--- config.mk ---
export PLATFORM = ihp-sg13g2
export DESIGN_NAME = lsu_region_decoder
export DESIGN_NICKNAME = d
export VERILOG_FILES = /design/src/rtl/lsu_region_decoder.sv
export SDC_FILE = /design/constraint.sdc
export NUM_CORES = 1
export LEC_CHECK = 0
export CAP_MARGIN = 15
export CORE_MARGIN = 17
export CORE_UTILIZATION = 35
export CTS_BUF_LIST = sg13g2_buf_8
export DETAILED_ROUTE_END_ITERATION = 8
export DONT_BUFFER_PORTS = 1
export SLEW_MARGIN = 20
export SYNTH_ARGS = -nofsm -noshare
export SYNTH_HDL_FRONTEND = slang
export SYNTH_SLANG_ARGS = --single-unit
export TNS_END_PERCENT = 20
--- constraint.sdc ---
create_clock -name i_clk -period 1.25 [get_ports i_clk]
set_input_delay 0.1875 -clock i_clk [delete_from_list [all_inputs] [get_ports i_clk]]
set_output_delay 0.1875 -clock i_clk [all_outputs]
set_load 0.01 [all_outputs]
--- src/rtl/lsu_region_decoder.sv ---
// LSU address decoder: base/mask region select with per-region strobes, load data
// steering through a read-latency pipeline, and sticky fault capture.
module lsu_region_decoder #(
  parameter int                        NUM_REGIONS = 3,
  parameter logic [NUM_REGIONS*32-1:0] REGION_BASE = {32'h1001_0000, 32'h1000_0000, 32'h0000_0000},
  parameter logic [NUM_REGIONS*32-1:0] REGION_MASK = {3{32'hFFFF_0000}},
  parameter int                        RD_LATENCY  = 1,
  parameter int                        DATA_W      = 32
) (
  input  logic                          i_clk,
  input  logic                          i_reset,
  input  logic [31:0]                   i_lsu_addr,
  input  logic                          i_lsu_wren,
  input  logic                          i_lsu_rden,
  input  logic [1:0]                    i_lsu_size,
  output logic [NUM_REGIONS-1:0]        o_region_valid,
  output logic [NUM_REGIONS-1:0]        o_region_wren,
  input  logic [NUM_REGIONS*DATA_W-1:0] i_region_rdata,
  output logic [DATA_W-1:0]             o_lsu_rdata,
  output logic                          o_lsu_rvalid,
  input  logic                          i_fault_clr,
  output logic                          o_fault,
  output logic [31:0]                   o_fault_addr,
  output logic [15:0]                   o_fault_cnt
);

  localparam int IDX_W = (NUM_REGIONS > 1) ? $clog2(NUM_REGIONS) : 1;

  function automatic logic [15:0] sat_inc(input logic [15:0] v);
    return (v == 16'hFFFF) ? v : v + 16'd1;
  endfunction

  function automatic logic is_misaligned(input logic [1:0] size, input logic [1:0] lsb);
    case (size)
      2'b00:   return 1'b0;
      2'b01:   return lsb[0];
      2'b10:   return |lsb;
      default: return 1'b1;
    endcase
  endfunction

  logic                   req;
  logic                   hit;
  logic                   misaligned;
  logic                   fault;
  logic [IDX_W-1:0]       win_idx;
  logic [NUM_REGIONS-1:0] win;

  // Scan from the top so the lowest matching index is the one left standing.
  always_comb begin
    hit     = 1'b0;
    win_idx = '0;
    for (int k = NUM_REGIONS - 1; k >= 0; k--) begin
      if ((i_lsu_addr & REGION_MASK[k*32 +: 32]) ==
          (REGION_BASE[k*32 +: 32] & REGION_MASK[k*32 +: 32])) begin
        hit     = 1'b1;
        win_idx = IDX_W'(k);
      end
    end
  end

  always_comb begin
    req        = i_lsu_wren | i_lsu_rden;
    misaligned = is_misaligned(i_lsu_size, i_lsu_addr[1:0]);
    fault      = req & (~hit | misaligned);
    for (int k = 0; k < NUM_REGIONS; k++) begin
      win[k]            = hit && (win_idx == IDX_W'(k));
      o_region_valid[k] = req & win[k] & ~misaligned;
      o_region_wren[k]  = req & win[k] & ~misaligned & i_lsu_wren;
    end
  end

  logic [RD_LATENCY-1:0]            vld_d, vld_q;
  logic [RD_LATENCY-1:0]            zero_d, zero_q;
  logic [RD_LATENCY-1:0][IDX_W-1:0] idx_d, idx_q;

  always_comb begin
    vld_d[0]  = i_lsu_rden & ~i_lsu_wren;
    zero_d[0] = fault;
    idx_d[0]  = win_idx;
    for (int s = 1; s < RD_LATENCY; s++) begin
      vld_d[s]  = vld_q[s-1];
      zero_d[s] = zero_q[s-1];
      idx_d[s]  = idx_q[s-1];
    end
  end

  // Load tracking pipeline: only valid bits are reset, so in-flight loads vanish.
  always_ff @(posedge i_clk) begin
    if (i_reset) begin
      vld_q <= '0;
    end else begin
      vld_q <= vld_d;
    end
    zero_q <= zero_d;
    idx_q  <= idx_d;
  end

  always_comb begin
    o_lsu_rvalid = vld_q[RD_LATENCY-1];
    o_lsu_rdata  = '0;
    if (vld_q[RD_LATENCY-1] && !zero_q[RD_LATENCY-1]) begin
      for (int k = 0; k < NUM_REGIONS; k++) begin
        if (idx_q[RD_LATENCY-1] == IDX_W'(k)) begin
          o_lsu_rdata = i_region_rdata[k*DATA_W +: DATA_W];
        end
      end
    end
  end

  logic        fault_d, fault_q;
  logic [31:0] fault_addr_d, fault_addr_q;
  logic [15:0] fault_cnt_d, fault_cnt_q;

  // A fault arriving with a clear restarts the record from that fault.
  always_comb begin
    fault_d      = fault_q;
    fault_addr_d = fault_addr_q;
    fault_cnt_d  = fault_cnt_q;
    if (fault) begin
      if (!fault_q || i_fault_clr) begin
        fault_d      = 1'b1;
        fault_addr_d = i_lsu_addr;
      end
      fault_cnt_d = i_fault_clr ? 16'd1 : sat_inc(fault_cnt_q);
    end else if (i_fault_clr) begin
      fault_d      = 1'b0;
      fault_addr_d = '0;
      fault_cnt_d  = '0;
    end
  end

  always_ff @(posedge i_clk) begin
    if (i_reset) begin
      fault_q      <= 1'b0;
      fault_addr_q <= '0;
      fault_cnt_q  <= '0;
    end else begin
      fault_q      <= fault_d;
      fault_addr_q <= fault_addr_d;
      fault_cnt_q  <= fault_cnt_d;
    end
  end

  assign o_fault      = fault_q;
  assign o_fault_addr = fault_addr_q;
  assign o_fault_cnt  = fault_cnt_q;

endmodule

==> results of run 1 <==
==> logic make-up (layout without fill, tap and decap cells) <==
group,after synthesis,in the layout,synth area share [%]
simple gates,137,137,20.1
compound gates,95,95,16.7
buf+inv,69,136,8.45
flops,53,53,43.9
mux,35,35,10.7
other cells,1,53,0.123
==> timing repair <==
item / 4_1_cts / 5_1_grt
pin swaps: 2 / 11
setup buffers: 4 / 6
resized for setup: 20 / 25
endpoints found under the setup margin: 38 / 47
==> final cells by class <==
type / instances / area, um^2
flip-flops and latches: 53 / 2600
inverters: 43 / 240
clock buffers: 9 / 212
multi-input cells: 267 / 2960
tie cells: 53 / 385
repair buffers: 81 / 749
clock inverters: 3 / 16.3
fillers: 973 / 9000
==> through the flow <==
stage          instances  power, mW  TNS, ps
4_1_cts              503       3.64        0
6_report             509       3.61        0
3_5_place_dp         487       2.66     -867
5_1_grt              509       3.74     -194
3_3_place_gp         487       2.66     -101
2_1_floorplan        442       2.60        0
==> flip-flops by register name (all words and copies together), names as in the netlist <==
name and flops:
o_lsu_rvalid 1, o_fault 1, idx_q 2, zero_q 1, o_fault_addr 32, o_fault_cnt 16
==> layer usage <==
layer	share of wire [%]	vias to the layer above	GRT usage, %	wire, um
Metal4	1.2	0	0	191
Metal3	46	43	11.7	7270
Metal2	53	1425	18.2	8430
Metal1	-	1578	-	-
Metal5	0	-	0	0
==> worst max-delay path: stages <==
cell and delay (ps):
nor4_1 140, and4_2 260, nand2_2 90, nor4_2 110
buf_2 110, and2_1 120
==> layout by cell type, fill, tap and decap left out, types with 2 or more instances in the layout <==
cell	count
nor2_2	25
a21oi_1	10
a21oi_2	4
a221oi_1	3
inv_1	45
dfrbpq_2	4
dfrbpq_1	49
nor4_2	5
buf_4	6
nand3_1	9
nor3_2	2
nor2_1	20
nand2_1	34
a21o_1	6
a21o_2	2
buf_1	50
nor3_1	5
nor4_1	2
nand4_1	8
o21ai_1	37
buf_2	20
a22oi_1	33
tiehi	53
mux2_1	35
buf_8	14
or2_1	2
nand2b_1	2
or3_1	6
and2_1	11
==> cell usage after synthesis, types with 2 or more instances <==
master and n:
buf_8 3, mux2_1 35, a21oi_1 11, or2_1 2, buf_4 2, nor3_2 2, or3_1 6, inv_1 42
nand4_1 8, nor3_1 5, nor4_1 7, nand2b_1 2, and2_1 11, a22oi_1 33, nor2_1 44, a221oi_1 3
o21ai_1 37, nand3_1 9, a21o_1 6, a21o_2 2, nand2_1 35, buf_2 4, a21oi_2 3, buf_1 17
dfrbpq_1 53
==> power groups by stage <==
| stage | clock, mW | sequential (mW) | combinational, mW |
|---|---|---|---|
| after global routing | 1.05 | 2.43 | 0.253 |
| final | 0.955 | 2.43 | 0.225 |
| after CTS | 0.995 | 2.43 | 0.216 |
| after global placement | 0 | 2.45 | 0.204 |
| after floorplan | 0 | 2.43 | 0.169 |
| after detailed placement | 0 | 2.45 | 0.211 |
==> worst max path at each step <==
stage / start / endpoint / slack, ps / depth (start not counted)
2_1_floorplan: i_lsu_addr[17] / o_region_wren[1] / 20 / 5
3_3_place_gp: i_lsu_addr[23] / o_region_wren[2] / -40 / 6
3_5_place_dp: o_fault_cnt[8] / o_fault_cnt[1] / -70 / 7
4_1_cts: idx_q[0] / o_lsu_rdata[23] / 0.2 / 6
5_1_grt: o_fault_cnt[0] / o_fault_cnt[1] / -40 / 7
6_report: i_lsu_addr[26] / o_region_wren[1] / 50 / 6
==> metrics.md, run 1 <==
| Metric | Value |
|---|---|
| Status | `finished clean` |
| Setup Viol. Count Final | `0` |
| Flop pwr share | `roughly 67%` |
| Cells after synthesis | `390` |
| DRT antenna net count | `0` |
| Sw frac | `16.6%` |
| Sw power | `roughly 600 uW` |
| Core area | `about 16000 um^2` |
| Gpl congestion | `around 0.53` |
| Most used flip-flop cell after synthesis | `dfrbpq_1` |
| First-pass GRT wire length | `approximately 22 mm` |
| DRC | `0` |
| Final period util | `95.7%` |
| Synth top area cells | `dfrbpq_1, mux2_1, a22oi_1` |
| Global route overflow | `0` |
| Combinational fraction of design power | `under 10%` |
| GRT Overall Usage | `roughly 7.3%` |
| Vias in the first global route | `between 2000 and 3000` |
| Drt first pass iters | `4` |
| Final core utilization | `between 40% and 50%` |
| Critical path class | `primary input to primary output` |
| H-tree depth | `3` |
| DP HPWL | `13.5 mm` |
| Worst reg2reg path depth | `6` |
| Hold slack final | `about 66 ps` |
| Post-synthesis area per instance | `about 15 um^2` |
| # IOs | `roughly 220` |
| Setup Skew | `between 3 and 4 ps` |
| DP Area | `6650 um^2` |
| Die ar. | `approximately 27000 um^2` |
| Row count | `33` |
| Critical Path RT | `about 1100 ps` |
| Crit end category | `primary output` |
| Clock share of power | `a little over a quarter` |
| Die height | `roughly 160 um` |
| DR iter-0 viols | `approximately 180` |
| Clock sink count | `between 50 and 60` |
| Vias | `between 3000 and 4000` |
| Final worst path period need | `~1200 ps` |
| Largest net degree at the start of global routing | `9` |
| Post-synth top area share | `between 40% and 50%` |
| Worst-margin pin slew | `between 200 and 300 ps` |
| Reg-to-reg startpoint | `o_fault_cnt[0]` |
| Crit-path max FO | `5` |
| CTS Hold Bufs | `0` |
| Max_slew headroom | `around nine tenths` |
| FF+latch count, synth | `53` |
| Total wire length | `between 15 and 20 mm` |
| Pleak | `597 nW` |
| Max-fanout violation count | `0` |
| Root buf cell | `buf_8` |
| Power Internal | `between 3 and 4 mW` |
| Flop2flop setup slack | `approximately 70 ps` |
| Share of cells above drive strength 1 | `16.7%` |
| CTS tree | `done` |
| Critical R2R Capture | `o_fault_cnt[8]` |
| Startpoint Class | `primary input` |
| Die width | `164 um` |
| Worst-Skew Late Latency | `170 ps` |
| Yosys cell types | `33` |
| Max-cap check violation count | `0` |
| CP arrival | `about 1000 ps` |
| Hold Path Class | `primary input to flip-flop` |
| CTS buffer count | `9` |
| Dominant cell type by area after synthesis | `dfrbpq_1` |
| Vias per inst | `~6` |
| Tap Cells | `0` |
| Final worst slack | `between 50 and 60 ps` |
| Hold EP | `o_fault` |
| Hold path cells | `1` |
| RSZ-0062 raised after global routing | `yes` |
| Achievable frequency | `about 840 MHz` |
| Mapped Area | `~5900 um^2` |
| Final instance area | `just over 7000 um^2` |
| Synth warn | `1` |
| Antenna cells | `0` |
| PortBufs | `0` |
| Final Hold Viols | `0` |
| Fin nets | `between 600 and 700` |
| Drt wl/cell | `31.2 um` |
| HP Start | `i_reset` |
| Initial antenna violation count | `0` |
| Worst vdd ir | `just over 4000 uV` |
| Place WS | `-74.7 ps` |
| Sequential-to-total area share from yosys stat | `43.9%` |
| Reg clk slew, reported paths | `~30 ps` |
| Worst-case clock buffer depth | `2` |
| Initial core utilization | `36.6%` |
| Slew Viols, Final | `0` |
| Layout overhead on the synthesized area | `21.2%` |
| Cell Pwr Density | `between 500 and 600 nW/um^2` |
Note: power is estimated with default switching activity, not from simulation.
==> inputs of run 2 (changes only) <==
--- a/config.mk
+++ b/config.mk
@@ -7,7 +7,7 @@
 export LEC_CHECK = 0
 export CAP_MARGIN = 15
 export CORE_MARGIN = 17
-export CORE_UTILIZATION = 35
+export CORE_UTILIZATION = 40
 export CTS_BUF_LIST = sg13g2_buf_8
 export DETAILED_ROUTE_END_ITERATION = 8
 export DONT_BUFFER_PORTS = 1
==> metrics.md, run 2 (synthesis gave the netlist of run 1 again) <==
| Metric | Value |
|---|---|
| Share of cells above drive strength 1 | `around an eighth` |
| Clock share of power | `about a quarter` |
| CTS Hold Bufs | `0` |
| Initial antenna violation count | `0` |
| Largest net degree at the start of global routing | `9` |
| Max reg flops | `32` |
| Status | `finished clean` |
| CTS tree | `done` |
| Vias in the first global route | `between 2000 and 3000` |
| Final period util | `a little over nine tenths` |
| CP arrival | `1020 ps` |
| Antenna cells | `0` |
| Final core utilization | `50.1%` |
| Hold Path Class | `primary input to flip-flop` |
| Worst vdd ir | `about 6600 uV` |
| Combinational fraction of design power | `~6.6%` |
| Global route overflow | `0` |
| Achievable frequency | `a little over 800 MHz` |
| Cell Pwr Density | `slightly above 500 nW/um^2` |
| PortBufs | `0` |
| DRT antenna net count | `0` |
| Setup Skew | `approximately 3.3 ps` |
| GRT Overall Usage | `under 10%` |
| Total wire length | `between 15 and 20 mm` |
| CP most frequent cell | `buf_8` |
| Layout overhead on the synthesized area | `20.2%` |
| Tap Cells | `0` |
| Gpl congestion | `0.540` |
| RSZ-0062 raised after global routing | `yes` |
| Sw power | `between 500 and 600 uW` |
| Worst-case clock buffer depth | `2` |
| Die height | `between 150 and 200 um` |
| Drt first pass iters | `4` |
| Cells along the critical path | `buf_8, buf_4, buf_8, mux2_1, a22oi_1, nor2_2` |
| Setup TNS | `0 ps` |
| # IOs | `between 200 and 250` |
| Critical Path RT | `1060 ps` |
| Vias | `between 2000 and 3000` |
| Drt wl/cell | `31.1 um` |
| Die ar. | `24200 um^2` |
| Slew Viols, Final | `0` |
| Worst-margin pin slew | `about 250 ps` |
| Most frequent cells in the layout | `dfrbpq_1, tiehi, inv_1, buf_1, o21ai_1` |
| Final worst path period need | `between 1000 and 1500 ps` |
| Die width | `between 150 and 200 um` |
| DR iter-0 viols | `approximately 150` |
| DRC | `0` |
| Reg clk slew, reported paths | `around 30 ps` |
| Final worst slack | `44.4 ps` |
| Row count | `31` |
| Worst Path Buf+Inv | `3` |
| Critical path class | `flip-flop to primary output` |
| Max_slew headroom | `89.9%` |
| CP max stage delay | `200 ps` |
| Clock sink count | `53` |
| Sw frac | `approximately 16%` |
| DP HPWL | `13.2 mm` |
| Power consumption | `3.62 mW` |
| First-pass GRT wire length | `roughly 22 mm` |
| Startpoint Class | `flip-flop` |
| Max-fanout violation count | `0` |
| Max-cap check violation count | `0` |
| Pleak | `about 470 nW` |
| Root buf cell | `buf_8` |
| Final Hold Viols | `0` |
| Crit-path leading delay family | `buffers and inverters` |
| Place WS | `-38.9 ps` |
| Vias per inst | `roughly 6.0` |
| Crit end category | `primary output` |
| Setup Viol. Count Final | `0` |
| CTS buffer count | `9` |
| Max stage delay cell, worst path | `dfrbpq_1` |
| Core area | `around 14000 um^2` |
| Worst-Skew Late Latency | `about 170 ps` |
| Flop pwr share | `between 60% and 70%` |
| Initial core utilization | `roughly two fifths` |
| H-tree depth | `3` |
| Power Internal | `a little over 3 mW` |
| Flop2flop setup slack | `roughly 70 ps` |
| Fin nets | `between 600 and 700` |
| Crit-path max FO | `8` |
==> run 2: power groups by stage <==
stage	logic [mW]	registers [mW]	clock network, mW
floorplan	0.169	2.43	0
global placement	0.223	2.45	0
detailed placement	0.228	2.45	0
CTS	0.229	2.43	0.987
global route	0.266	2.43	1.04
finish	0.239	2.43	0.949
==> run 2: cell type report <==
cell class              instances  area [um^2]
fillers                       860         7070
multi-input cells             267         2920
flip-flops and latches         53         2600
repair buffers                 66          738
tie cells                      53          385
inverters                      43          240
clock buffers                   9          212
clock inverters                 3         16.3
==> run 2: per-stage QoR <==
step,instances,hold WS (ps),instance area (um^2)
floorplan,442,240,6290
global placement,480,247,6680
detailed placement,480,247,6680
CTS,492,53.8,6950
global route,494,47.1,7100
finish,494,65.8,7100
==> run 2: path summary, 6_finish.rpt <==
| kind | startpoint | to | cells past startpoint |
|---|---|---|---|
| max | idx_q[0] | o_lsu_rdata[17] | 6 |
| min reg2reg | o_fault_addr[6] | o_fault_addr[6] | 2 |
| min | i_reset | o_fault_cnt[0] | 1 |
| max reg2reg | o_fault_cnt[8] | o_fault_cnt[12] | 6 |
==> run 2: repair_timing <==
item | CTS | global route
setup buffers | 0 | 2
gates cloned | 0 | 0
endpoints found under the setup margin | 21 | 44
gates resized for setup | 7 | 29
pin swaps | 1 | 5
==> run 2: metal layers <==
metal / track usage (%) / vias up / routed length (um)
Metal5: 0 / - / 0
Metal4: 0 / 0 / 253
Metal2: 19.7 / 1377 / 8050
Metal3: 13.1 / 38 / 7070
Metal1: - / 1551 / -
